## src/rtl/flappy_game_ctrl.sv

```systemverilog
// flappy_game_ctrl: once-per-frame game sequencer for the Flappy VGA demo.
// Bird physics, pipe scroll, hole randomisation, collision check and score.
module flappy_game_ctrl #(
    parameter int GRAVITY     = 1,
    parameter int FLAP_VEL    = 12,
    parameter int MAX_FALL    = 10,
    parameter int PIPE_SPEED  = 2,
    parameter int DEAD_FRAMES = 60
) (
    input  logic       clock,
    input  logic       reset,
    input  logic       frame_tick,
    input  logic       flap_btn,
    output logic [8:0] bird_pos,
    output logic [8:0] hole_pos,
    output logic [9:0] pipe_pos,
    output logic [7:0] score,
    output logic       playing,
    output logic       game_over
);
    localparam int CW = $clog2(DEAD_FRAMES + 1);
    localparam logic [8:0] BIRD_RST = 9'd240;
    localparam logic [8:0] HOLE_RST = 9'd165;
    localparam logic [9:0] PIPE_RST = 10'd740;
    localparam logic [9:0] PIPE_STEP = 10'(PIPE_SPEED);
    localparam logic [CW-1:0] DEAD_MAX = CW'(DEAD_FRAMES);
    localparam logic signed [6:0] GRAV_S = 7'(GRAVITY);
    localparam logic signed [6:0] MAXF_S = 7'(MAX_FALL);
    localparam logic signed [5:0] FLAP_S = -6'(FLAP_VEL);

    typedef enum logic [2:0] {
        IDLE, PLAY_WAIT, UPD_BIRD, UPD_PIPE, CHECK, DEAD
    } state_e;

    state_e state_q, state_d;
    logic [1:0] sync_q, sync_d;
    logic prev_q, prev_d;
    logic edge_q, edge_d;
    logic pend_q, pend_d;
    logic hit_q, hit_d;
    logic playing_q, playing_d;
    logic over_q, over_d;
    logic [7:0] lfsr_q, lfsr_d;
    logic [7:0] score_q, score_d;
    logic [8:0] bird_q, bird_d;
    logic [8:0] hole_q, hole_d;
    logic [9:0] pipe_q, pipe_d;
    logic signed [5:0] vel_q, vel_d;
    logic [CW-1:0] dcnt_q, dcnt_d;

    logic signed [6:0] vel_inc;
    logic signed [5:0] vel_new;
    logic signed [10:0] nb;
    logic [9:0] pipe_next, bird_w, hole_w;
    logic wrap, overlap, clear;

    always_comb begin
        sync_d = {sync_q[0], flap_btn};
        prev_d = sync_q[1];
        edge_d = sync_q[1] & ~prev_q;
        lfsr_d = lfsr_q;
        if (frame_tick) begin
            lfsr_d = {lfsr_q[6:0],
                      lfsr_q[7] ^ lfsr_q[5] ^ lfsr_q[4] ^ lfsr_q[3]};
        end
    end

    always_comb begin
        vel_inc = 7'(vel_q) + GRAV_S;
        if (pend_q) begin
            vel_new = FLAP_S;
        end else if (vel_inc > MAXF_S) begin
            vel_new = MAXF_S[5:0];
        end else begin
            vel_new = vel_inc[5:0];
        end
        // 11-bit signed so a strong flap near the top cannot wrap
        nb = signed'({2'b00, bird_q}) + 11'(vel_new);
        wrap = pipe_q <= PIPE_STEP;
        pipe_next = wrap ? PIPE_RST : pipe_q - PIPE_STEP;
        bird_w = {1'b0, bird_q};
        hole_w = {1'b0, hole_q};
        overlap = (pipe_q >= 10'd52) && (pipe_q <= 10'd199);
        clear = (bird_w >= hole_w + 10'd50) && (bird_w <= hole_w + 10'd151);
    end

    always_comb begin
        state_d = state_q;
        bird_d = bird_q;
        hole_d = hole_q;
        pipe_d = pipe_q;
        score_d = score_q;
        vel_d = vel_q;
        hit_d = hit_q;
        dcnt_d = dcnt_q;
        pend_d = pend_q | edge_q;
        unique case (state_q)
            IDLE: begin
                bird_d = BIRD_RST;
                hole_d = HOLE_RST;
                pipe_d = PIPE_RST;
                score_d = 8'd0;
                vel_d = 6'sd0;
                hit_d = 1'b0;
                pend_d = edge_q;
                if (edge_q) state_d = PLAY_WAIT;
            end
            PLAY_WAIT: begin
                if (frame_tick) state_d = UPD_BIRD;
            end
            UPD_BIRD: begin
                pend_d = edge_q;
                vel_d = vel_new;
                if (nb < 11'sd50) begin
                    bird_d = 9'd50;
                    vel_d = 6'sd0;
                end else if (nb >= 11'sd479) begin
                    bird_d = 9'd479;
                    hit_d = 1'b1;
                end else begin
                    bird_d = nb[8:0];
                end
                state_d = UPD_PIPE;
            end
            UPD_PIPE: begin
                pipe_d = pipe_next;
                if (wrap) hole_d = 9'd40 + {1'b0, lfsr_q};
                if (pipe_q >= 10'd51 && pipe_next < 10'd51 &&
                    score_q != 8'hFF) begin
                    score_d = score_q + 8'd1;
                end
                state_d = CHECK;
            end
            CHECK: begin
                if (hit_q || (overlap && !clear)) begin
                    state_d = DEAD;
                    dcnt_d = '0;
                end else begin
                    state_d = PLAY_WAIT;
                end
            end
            DEAD: begin
                pend_d = 1'b0;
                if (frame_tick && dcnt_q < DEAD_MAX) dcnt_d = dcnt_q + 1'b1;
                if (edge_q && dcnt_q >= DEAD_MAX) begin
                    state_d = IDLE;
                    bird_d = BIRD_RST;
                    hole_d = HOLE_RST;
                    pipe_d = PIPE_RST;
                    score_d = 8'd0;
                    vel_d = 6'sd0;
                    hit_d = 1'b0;
                end
            end
            default: state_d = IDLE;
        endcase
        playing_d = (state_d == PLAY_WAIT) || (state_d == UPD_BIRD) ||
                    (state_d == UPD_PIPE) || (state_d == CHECK);
        over_d = state_d == DEAD;
    end

    always_ff @(posedge clock or negedge reset) begin
        if (!reset) begin
            state_q <= IDLE;
            sync_q <= 2'b00;
            prev_q <= 1'b0;
            edge_q <= 1'b0;
            pend_q <= 1'b0;
            hit_q <= 1'b0;
            playing_q <= 1'b0;
            over_q <= 1'b0;
            lfsr_q <= 8'hA5;
            score_q <= 8'd0;
            bird_q <= BIRD_RST;
            hole_q <= HOLE_RST;
            pipe_q <= PIPE_RST;
            vel_q <= 6'sd0;
            dcnt_q <= '0;
        end else begin
            state_q <= state_d;
            sync_q <= sync_d;
            prev_q <= prev_d;
            edge_q <= edge_d;
            pend_q <= pend_d;
            hit_q <= hit_d;
            playing_q <= playing_d;
            over_q <= over_d;
            lfsr_q <= lfsr_d;
            score_q <= score_d;
            bird_q <= bird_d;
            hole_q <= hole_d;
            pipe_q <= pipe_d;
            vel_q <= vel_d;
            dcnt_q <= dcnt_d;
        end
    end

    assign bird_pos = bird_q;
    assign hole_pos = hole_q;
    assign pipe_pos = pipe_q;
    assign score = score_q;
    assign playing = playing_q;
    assign game_over = over_q;
endmodule

```

## config.mk

```make
export PLATFORM = asap7
export DESIGN_NAME = flappy_game_ctrl
export DESIGN_NICKNAME = d
export VERILOG_FILES = /design/src/rtl/flappy_game_ctrl.sv
export SDC_FILE = /design/constraint.sdc
export NUM_CORES = 1
export LEC_CHECK = 0
export BUFFER_PORTS_ARGS = -buffer_cell BUFx2_ASAP7_75t_R
export CAP_MARGIN = 20
export CORE_ASPECT_RATIO = 1.5
export CORE_UTILIZATION = 45
export CORNER = BC
export CTS_CLUSTER_SIZE = 25
export DETAILED_ROUTE_END_ITERATION = 12
export SYNTH_ARGS = -nofsm -noshare
export SYNTH_HDL_FRONTEND = slang
export SYNTH_SLANG_ARGS = --single-unit
```

## constraint.sdc

```tcl
# times in ps, capacitances in fF
create_clock -name clock -period 1030 [get_ports clock]
set_input_delay 206 -clock clock [delete_from_list [all_inputs] [get_ports clock]]
set_output_delay 206 -clock clock [all_outputs]
set_load 2 [all_outputs]
```

==> impl_metrics.csv, run 1 <==
group,metric,value,unit
outcome,status,"complete, no violations",
sta,worstMarginPinSlew,119.8,ps
sta,fin_tns_setup,0,ps
critical_path,critical_path_class,"flip-flop to flip-flop",
critical_path,worst_path_max_delay_cell,"DFFASRHQNx1",
routing,wl_m2,522,um
sta,fin_crit,433.2,ps
logic_synthesis,yosysWarnings,1,
placement,io_buffers,41,
critical_path,cp-endpoint,"hit_q$_DFFE_PN0P_",
sta,final-hold-violation-count,0,
logic_synthesis,synth_comb_area_leader,"compound AO/OA/AOI/OAI gates",
sta,relSlewSlack,0.6256,
critical_path,crit_path_frequent_cell,"OR3x1",
placement,place.gp.congestion,0.5680,
routing,drtAntennaViolNets,0,
layout,areaGrowthSynthToFinish,10.85,%
critical_path,critPathBufInv,0,
critical_path,path_depth,14,
layout,nets,641,
critical_path,crit_chain,"AND3x1, OR3x1, AND3x1, NAND2x1, FAx1, NAND2x1, OA211x2, AO221x1, OA211x2, OR3x1, AO221x2, OA21x2, OR3x1, AOI22x1",
sta,setup_viol,0,
routing,vias_per_cell,7.046,
clock_tree,tritoncts,"done",
sta,rsz0062_at_grt,"false",
logic_synthesis,synthSimpleGateAreaFrac,0.2182,
flow_run,cap_violations,0,
critical_path,crit_fanout,12,
floorplan,pin_count,42,
logic_synthesis,synth_area_per_cell,0.1334,um^2
critical_path,critPathLaunchType,"flip-flop",
clock_tree,clk_latency,47,ps
logic_synthesis,async_flop_share,1.000,
routing,drtPass1Iterations,4,
critical_path,crit_arrival,464,ps
routing,remaining_drc_errors,0,
layout,fin_area,81.49,um^2
floorplan,dieHeight,17.65,um
critical_path,critPathTopFamily,"compound AO/OA/AOI/OAI gates",
critical_path,critPathMaxStageDelay,73,ps
routing,routed_wirelength,1.444,mm
floorplan,chipWidth,12.44,um
placement,dpl.hpwl,1.112,mm
critical_path,r2r-start,"vel_q[1]$_DFFE_PN0P_",
routing,vias,5320,
clock_tree,clk_pin_slew,18,ps
floorplan,rows,57,
layout,drive_gt1_frac,0.3120,
sta,fmax,2308,MHz
clock_tree,post-cts-setup-buffers,0,
logic_synthesis,yosys.cell_types.count,50,
placement,placed_area,79.72,um^2
critical_path,cp-end-kind,"flip-flop",
routing,m3_wirelength,797,um
clock_tree,cts_buffers,9,
routing,m4_length,87,um
power,leakage,44.22,nW
sta,skew,3.499,ps
hold_path,hold_path.class,"flip-flop to flip-flop",
logic_synthesis,synthesis.area,73.51,um^2
layout,multi_input_area,41.89,um^2
clock_tree,cts_resized,0,
global_routing,grt.overflow.total,0,
logic_synthesis,synth-compound-area-share,0.2941,
clock_tree,clock-sinks,67,
floorplan,initial_core_util,0.4607,
critical_path,rrSetupSlack,597,ps
power,p_per_area,8619,nW/um^2
clock_tree,htree_num_levels,3,
logic_synthesis,netlist_instances,551,
logic_synthesis,ys_seq_area_frac,0.3455,
global_routing,first_global_vias,4816,
floorplan,core_area,159.6,um^2
sta,maxSlewViolCount,0,
floorplan,die_area,219.5,um^2
sta,min_period_over_period,0.4206,
global_routing,grt_util_all_layers,0.08232,
clock_tree,cts_hold_buf,0,
global_routing,grt_start_max_net_pins,45,
logic_synthesis,ys_ff_latch,67,
logic_synthesis,synthXorXnorAreaFrac,0.05474,
routing,drt_iter0_drc,150,
critical_path,critPathLaunch,"vel_q[1]$_DFFE_PN0P_",
clock_tree,cts_buffer_depth,2,
critical_path,crit_required,1060,ps
layout,seqCellArea,25.40,um^2
layout,final_cell_mix,"INVx1 (67), DFFASRHQNx1 (67), TIEHIx1 (67)",
logic_synthesis,synth-adder-area-share,0.002777,
power,vdd_drop_max,2.682,mV
layout,diodes,0,
layout,fillers,908,
clock_tree,cts-root-buf,"BUFx4",
global_routing,grt_pass1_wl,2.347,mm
critical_path,reg2regPathDepth,14,
routing,wl_per_cell,1.913,um
logic_synthesis,synth-main-ff-cell,"DFFASRHQNx1",
critical_path,timing.rr.end,"hit_q$_DFFE_PN0P_",
## sequential cells by signal (all words and copies together), names as in the netlist, 3 cells and up
signal	count
score	8
pipe_pos	10
state_q	3
lfsr_q	8
hole_pos	9
dcnt_q	6
vel_q	6
bird_pos	9
## through the flow
step	total power (W)	util	instances	hold slack [ps]	setup WS [ps]
global placement	0.0006292	0.4996	739	31.08	610.7
finish	0.0007024	0.5107	755	31.45	596.8
detailed placement	0.0006317	0.4996	739	31.56	606.0
floorplan	0.0005905	-	617	30.83	639.3
CTS	0.0007041	0.5107	755	31.73	601.6
global route	0.0007300	0.5107	755	32.22	586.8
## worst min-delay path by stage
stage                                    from                  end  slack [ps]  cells after the start
after global placement    sync_q[0]$_DFF_PN0_  sync_q[1]$_DFF_PN0_          31                      1
after CTS                 sync_q[0]$_DFF_PN0_  sync_q[1]$_DFF_PN0_          32                      1
after detailed placement  sync_q[0]$_DFF_PN0_  sync_q[1]$_DFF_PN0_          32                      1
final                     sync_q[0]$_DFF_PN0_  sync_q[1]$_DFF_PN0_          31                      1
after floorplan           sync_q[0]$_DFF_PN0_  sync_q[1]$_DFF_PN0_          31                      1
after global routing      sync_q[0]$_DFF_PN0_  sync_q[1]$_DFF_PN0_          32                      1
## cells by family after synthesis
| logic type | count (synthesis) |
|---|---|
| buffers and inverters | 104 |
| xor gates and xnor gates | 25 |
| adders and majority gates | 1 |
| AOI/OAI and AO/OA | 181 |
| and+or+nand+nor | 172 |
| DFF | 67 |
| other | 1 |
## cells in the mapped netlist (7+ instances only)
cell | count | share of area
OA211x2 | 17 | 0.027
AO21x1 | 49 | 0.058
AND2x2 | 33 | 0.039
AND3x1 | 34 | 0.040
AO32x1 | 8 | 0.013
OR3x1 | 30 | 0.036
DFFASRHQNx1 | 67 | 0.35
AOI21x1 | 17 | 0.027
OAI21x1 | 18 | 0.029
OR2x2 | 12 | 0.014
OAI22x1 | 7 | 0.014
AND4x1 | 8 | 0.011
AOI22x1 | 7 | 0.014
BUFx2 | 25 | 0.025
NOR2x1 | 13 | 0.015
XNOR2x2 | 18 | 0.039
INVx1 | 67 | 0.040
NAND2x1 | 20 | 0.024
OA21x2 | 26 | 0.036
## per-layer routing
layer,part of all wire,GRT usage
M2,0.36,0.1737
M3,0.55,0.1832
M4,0.060,0.01904
M5,0.026,0.02218
M6,0,0
M7,0,0
## area by class of cell
class / count / area share
clock buffers: 13 / 0.01861
tie cells: 67 / 0.03596
inverters: 70 / 0.03811
multi-input cells: 379 / 0.5140
repair buffers: 42 / 0.03775
flip-flops and latches: 67 / 0.3117
clock inverters: 3 / 0.003042
well taps: 114 / 0.04079
## power breakdown
group          internal [W]  switching (W)
Clock             0.0000367      0.0000351
Sequential         0.000118      0.0000608
Combinational      0.000222       0.000229
Power figures use the tool's default switching activity.
==> inputs of run 2 (changes only) <==
--- a/config.mk
+++ b/config.mk
@@ -12,6 +12,7 @@
 export CORNER = BC
 export CTS_CLUSTER_SIZE = 25
 export DETAILED_ROUTE_END_ITERATION = 12
+export PLACE_DENSITY = 0.67
 export SYNTH_ARGS = -nofsm -noshare
 export SYNTH_HDL_FRONTEND = slang
 export SYNTH_SLANG_ARGS = --single-unit
==> constraint.sdc (replaced) <==
# times in ps, capacitances in fF
create_clock -name clock -period 361 [get_ports clock]
set_input_delay 72.2 -clock clock [delete_from_list [all_inputs] [get_ports clock]]
set_output_delay 72.2 -clock clock [all_outputs]
set_load 2 [all_outputs]
==> impl_metrics.csv, run 2 (same netlist as run 1, synthesis figures left out) <==
group,metric,value,unit
clock_tree,cts_buffers,9,
flow_run,cap_violations,0,
clock_tree,clk_pin_slew,15,ps
routing,wl_per_cell,1.916,um
placement,place.gp.congestion,0.5522,
placement,io_buffers,41,
floorplan,dieHeight,17.65,um
floorplan,die_area,219.5,um^2
placement,dpl.hpwl,1.158,mm
global_routing,first_global_vias,5133,
routing,m3_wirelength,819,um
floorplan,initial_core_util,0.4607,
critical_path,critical_path_class,"flip-flop to flip-flop",
sta,maxSlewViolCount,0,
sta,relSlewSlack,0.7032,
critical_path,crit_fanout,7,
critical_path,reg2regPathDepth,13,
routing,routed_wirelength,1.500,mm
power,finalPower,0.002102,W
routing,drt_iter0_drc,142,
outcome,status,"complete, but fails checks",
clock_tree,cts_buffer_depth,2,
clock_tree,clock-sinks,67,
sta,setup_viol,7,
floorplan,pin_count,42,
critical_path,rrSetupSlack,-8,ps
critical_path,crit_arrival,401,ps
clock_tree,clk_latency,47,ps
sta,fin_crit,368.6,ps
routing,drtPass1Iterations,4,
layout,diodes,0,
power,p_per_area,24870,nW/um^2
placement,place_inst,765,
power,leakage,48.18,nW
sta,rsz0062_at_grt,"true",
outcome,violations,"setup timing",
sta,holdWs,24.17,ps
floorplan,rows,57,
routing,vias_per_cell,7.073,
global_routing,grt_util_all_layers,0.08560,
floorplan,core_area,159.6,um^2
sta,worst_slack,-7.575,ps
clock_tree,tritoncts,"done",
layout,nets,670,
critical_path,cp-end-kind,"flip-flop",
critical_path,r2r-start,"vel_q[4]$_DFFE_PN0P_",
layout,areaGrowthSynthToFinish,14.97,%
routing,drtAntennaViolNets,0,
global_routing,grt.overflow.total,0,
layout,final_core_util,0.5297,
routing,remaining_drc_errors,0,
clock_tree,htree_num_levels,3,
sta,worstMarginPinSlew,94.97,ps
sta,fmax,2713,MHz
routing,vias,5538,
clock_tree,cts_hold_buf,0,
layout,final_cell_mix,"INVx1 (67), DFFASRHQNx1 (67), TIEHIx1 (67)",
critical_path,timing.rr.end,"bird_pos[0]$_DFFE_PN0P_",
global_routing,grt_start_max_net_pins,49,
layout,drive_gt1_frac,0.3483,
hold_path,worstHoldStart,"flap_btn",
layout,largest_reg_flops,10,
floorplan,chipWidth,12.44,um
sta,fin_tns_setup,-22.56,ps
sta,min_period_over_period,1.021,
hold_path,hold_path.class,"primary input to flip-flop",
routing,wl_m2,536,um
critical_path,critPathLaunchType,"flip-flop",
clock_tree,cts-root-buf,"BUFx4",
layout,stdcell_count,783,
critical_path,crit_required,393,ps
sta,final-hold-violation-count,0,
power,vdd_drop_max,12.12,mV
hold_path,hold-path-cell-count,1,
hold_path,holdPathEnd,"sync_q[0]$_DFF_PN0_",
global_routing,grt_pass1_wl,2.445,mm
routing,m4_length,112,um
sta,skew,3.436,ps
[run 2: changes by cell type in the layout (fill, tap and decap cells not counted), moves of 2 or more]
cell | before | now
BUFx3 | 1 | 29
BUFx12 | 0 | 3
BUFx8 | 3 | 1
INVx4 | 2 | 0
[run 2: layout make-up]
class / count / area [um^2]
tie cells: 67 / 2.931
multi-input cells: 379 / 42.15
flip-flops and latches: 67 / 25.40
well taps: 114 / 3.324
fillers: 897 / 75.04
repair buffers: 71 / 5.672
inverters: 70 / 3.106
clock buffers: 15 / 1.939
[run 2: critical path, stage by stage (launching register included)]
cell and delay [ps]:
DFFASRHQNx1 47, AND2x2 21, OR3x1 23, AO21x2 23, FAx1 27, NAND2x1 9
OA211x2 26, AO221x2 29, OA211x2 26, OR3x1 27, NAND3x1 18, OA31x2 26
OA21x2 25, AO221x2 24
[run 2: power breakdown]
part / leakage (nW) / total, W / switching, W / internal [W]
registers: 7.51 / 0.000467 / 0.000129 / 0.000337
logic: 39.1 / 0.00141 / 0.000719 / 0.000688
clock network: 1.61 / 0.000228 / 0.0000939 / 0.000134
total: 48.2 / 0.00210 / 0.000942 / 0.00116
[run 2: timing repair]
item                       4_1_cts  5_1_grt
resized for setup                2        2
setup endpoints to repair        8       14
pin swaps                       12       14
setup buffers                    1        2
hold endpoints to repair         0        0
[run 2: worst max-delay path by stage]
stage,from,end,slack (ps)
after floorplan,vel_q[1]$_DFFE_PN0P_,hit_q$_DFFE_PN0P_,-20
after global placement,vel_q[4]$_DFFE_PN0P_,hit_q$_DFFE_PN0P_,-2
after detailed placement,vel_q[4]$_DFFE_PN0P_,hit_q$_DFFE_PN0P_,-5
after CTS,vel_q[4]$_DFFE_PN0P_,hit_q$_DFFE_PN0P_,-7
after global routing,vel_q[4]$_DFFE_PN0P_,hit_q$_DFFE_PN0P_,-17
final,vel_q[4]$_DFFE_PN0P_,bird_pos[0]$_DFFE_PN0P_,-8
[run 2: per-stage QoR]
stage          setup slack [ps]  area (um^2)
3_3_place_gp             -1.592        82.17
2_1_floorplan            -20.43        76.53
6_report                 -7.575        84.52
3_5_place_dp             -5.224        82.17
4_1_cts                  -7.402        84.27
5_1_grt                  -16.55        84.52
[run 2: per-layer routing]
layer  vias to the layer above  part of all wire  track usage
M1                        2106                 -            -
M2                        3140              0.36       0.1854
M3                         260              0.55       0.1865
M4                          32             0.075      0.02125
M5                           0             0.021      0.02161
M6                           0                 0            0
M7                           -                 0            0
==> inputs of run 3 (changes only) <==
--- a/config.mk
+++ b/config.mk
@@ -13,6 +13,7 @@
 export CTS_CLUSTER_SIZE = 25
 export DETAILED_ROUTE_END_ITERATION = 12
 export PLACE_DENSITY = 0.67
+export RECOVER_POWER = 100
 export SYNTH_ARGS = -nofsm -noshare
 export SYNTH_HDL_FRONTEND = slang
 export SYNTH_SLANG_ARGS = --single-unit
==> constraint.sdc (replaced) <==
# times in ps, capacitances in fF
create_clock -name clock -period 361 [get_ports clock]
set_input_delay 72.2 -clock clock [delete_from_list [all_inputs] [get_ports clock]]
set_output_delay 72.2 -clock clock [all_outputs]
set_load 10 [all_outputs]
==> impl_metrics.csv, run 3 (same netlist as run 1, synthesis figures left out) <==
group,metric,value,unit
flow_run,cap_violations,0,
floorplan,rows,57,
global_routing,grt_pass1_wl,2.407,mm
clock_tree,htree_num_levels,3,
outcome,status,"complete, but fails checks",
critical_path,worst_path_max_delay_cell,"DFFASRHQNx1",
routing,drt_iter0_drc,71,
power,p_switching,0.001061,W
sta,maxSlewViolCount,0,
critical_path,crit_required,392,ps
floorplan,chipWidth,12.44,um
clock_tree,cts_buffers,9,
routing,wl_per_cell,1.927,um
critical_path,critPathMaxStageDelay,46,ps
routing,remaining_drc_errors,0,
critical_path,crit_fanout,6,
layout,nets,672,
power,clockPowerShare,0.103,
sta,worst_slack,-4.953,ps
sta,skew,2.748,ps
global_routing,first_global_vias,4993,
global_routing,grt_util_all_layers,0.08471,
critical_path,critPathTopFamily,"compound AO/OA/AOI/OAI gates",
clock_tree,tritoncts,"done",
sta,rsz0062_at_grt,"true",
critical_path,crit_chain,"AND2x2, OR3x1, AO21x2, FAx1, NAND2x1, OA211x2, AO221x2, OA211x2, OR3x1, AO221x2, OA31x2, OR3x1, AOI22x1",
layout,final_cell_mix,"INVx1 (69), DFFASRHQNx1 (67), TIEHIx1 (67)",
power,finalPower,0.002223,W
floorplan,die_area,219.5,um^2
layout,stdcell_count,785,
clock_tree,clk_latency,46,ps
hold_path,hold_path.class,"primary input to flip-flop",
sta,holdWs,24.31,ps
routing,routed_wirelength,1.513,mm
critical_path,cp-end-kind,"flip-flop",
clock_tree,clock-sinks,67,
routing,vias_per_cell,7.034,
power,leakage,48.10,nW
power,netSwitchingFraction,0.4770,
critical_path,critical_path_class,"flip-flop to flip-flop",
outcome,violations,"setup timing",
power,internal_power,0.001163,W
sta,setup_viol,3,
placement,io_buffers,41,
sta,fin_tns_setup,-9.368,ps
global_routing,grt_start_max_net_pins,33,
clock_tree,clk_pin_slew,15,ps
floorplan,core_area,159.6,um^2
placement,dpl.hpwl,1.172,mm
floorplan,dieHeight,17.65,um
layout,diodes,0,
floorplan,pin_count,42,
routing,vias,5522,
sta,final-hold-violation-count,0,
sta,fin_crit,366.0,ps
power,p_per_area,26290,nW/um^2
critical_path,critPathLaunchType,"flip-flop",
sta,worstMarginPinSlew,126.1,ps
layout,mostFrequentLayoutCell,"INVx1",
placement,placed_area,82.38,um^2
power,seqPwrFrac,0.208,
layout,largest_reg_flops,10,
layout,drive_gt1_frac,0.3458,
critical_path,critPathBufInv,0,
global_routing,grt.overflow.total,0,
placement,place_inst,768,
routing,drtAntennaViolNets,0,
clock_tree,cts_hold_buf,0,
routing,drtPass1Iterations,4,
clock_tree,cts_buffer_depth,2,
layout,fin_area,84.56,um^2
power,power_frac_comb,0.689,
critical_path,crit_arrival,397,ps
sta,relSlewSlack,0.6060,
layout,areaGrowthSynthToFinish,15.03,%
sta,min_period_over_period,1.014,
power,vdd_drop_max,10.55,mV
floorplan,initial_core_util,0.4607,
clock_tree,cts-root-buf,"BUFx4",
critical_path,crit_path_frequent_cell,"OR3x1",
placement,place.gp.congestion,0.5380,
sta,fmax,2733,MHz
## run 3: path summary, 6_finish.rpt
| kind | startpoint | endpoint | slack, ps | cells past startpoint |
|---|---|---|---|---|
| min reg2reg | sync_q[0]$_DFF_PN0_ | sync_q[1]$_DFF_PN0_ | 32 | 1 |
| max reg2reg | vel_q[4]$_DFFE_PN0P_ | hit_q$_DFFE_PN0P_ | -5 | 13 |
| max in group asynchronous | reset | hole_pos[0]$_DFFE_PN1P_ | 216 | 2 |
| min | flap_btn | sync_q[0]$_DFF_PN0_ | 24 | 1 |
| max | vel_q[4]$_DFFE_PN0P_ | hit_q$_DFFE_PN0P_ | -5 | 13 |
| min in group asynchronous | reset | game_over$_DFF_PN0_ | 41 | 1 |
## run 3: repair_timing
| item | in CTS | in global routing |
|---|---|---|
| pin swaps | 12 | 9 |
| gates resized for setup | 3 | 1 |
| endpoints found under the setup margin | 7 | 11 |
| setup buffers | 2 | 0 |
## run 3: layout make-up
type / instances / area [um^2]
Tie cell: 67 / 2.931
Tap cell: 114 / 3.324
Sequential cell: 67 / 25.40
Multi-Input combinational cell: 379 / 42.14
Clock buffer: 15 / 1.983
Timing Repair Buffer: 73 / 5.715
Inverter: 70 / 3.076
Fill cell: 874 / 75.00
## run 3: metal layers
| layer | wire length (um) | vias up | track usage |
|---|---|---|---|
| M7 | 0 | - | 0 |
| M6 | 0 | 0 | 0 |
| M5 | 26 | 0 | 0.01898 |
| M4 | 95 | 25 | 0.01645 |
| M3 | 858 | 251 | 0.1933 |
| M2 | 533 | 3136 | 0.1794 |
| M1 | - | 2110 | - |
## run 3: power groups by stage
stage	Clock (W)	Combinational [W]	Sequential (W)
floorplan	0	0.00141	0.000402
global placement	0	0.00151	0.000466
detailed placement	0	0.00152	0.000469
CTS	0.000233	0.00153	0.000462
global route	0.000241	0.00159	0.000470
finish	0.000230	0.00153	0.000462
## run 3: worst reg2reg max path, stage delays in order (launching register included)
cell,delay [ps]
DFFASRHQNx1,46
AND2x2,21
OR3x1,24
AO21x2,23
FAx1,27
NAND2x1,8
OA211x2,26
AO221x2,30
OA211x2,26
OR3x1,27
AO221x2,32
OA31x2,26
OR3x1,26
AOI22x1,11
## run 3: stage by stage
| step | worst slack [ps] | util |
|---|---|---|
| 6_report | -4.953 | 0.5300 |
| 3_5_place_dp | -5.269 | 0.5163 |
| 4_1_cts | -5.023 | 0.5303 |
| 3_3_place_gp | -2.459 | 0.5163 |
| 2_1_floorplan | -21.69 | - |
| 5_1_grt | -13.75 | 0.5300 |
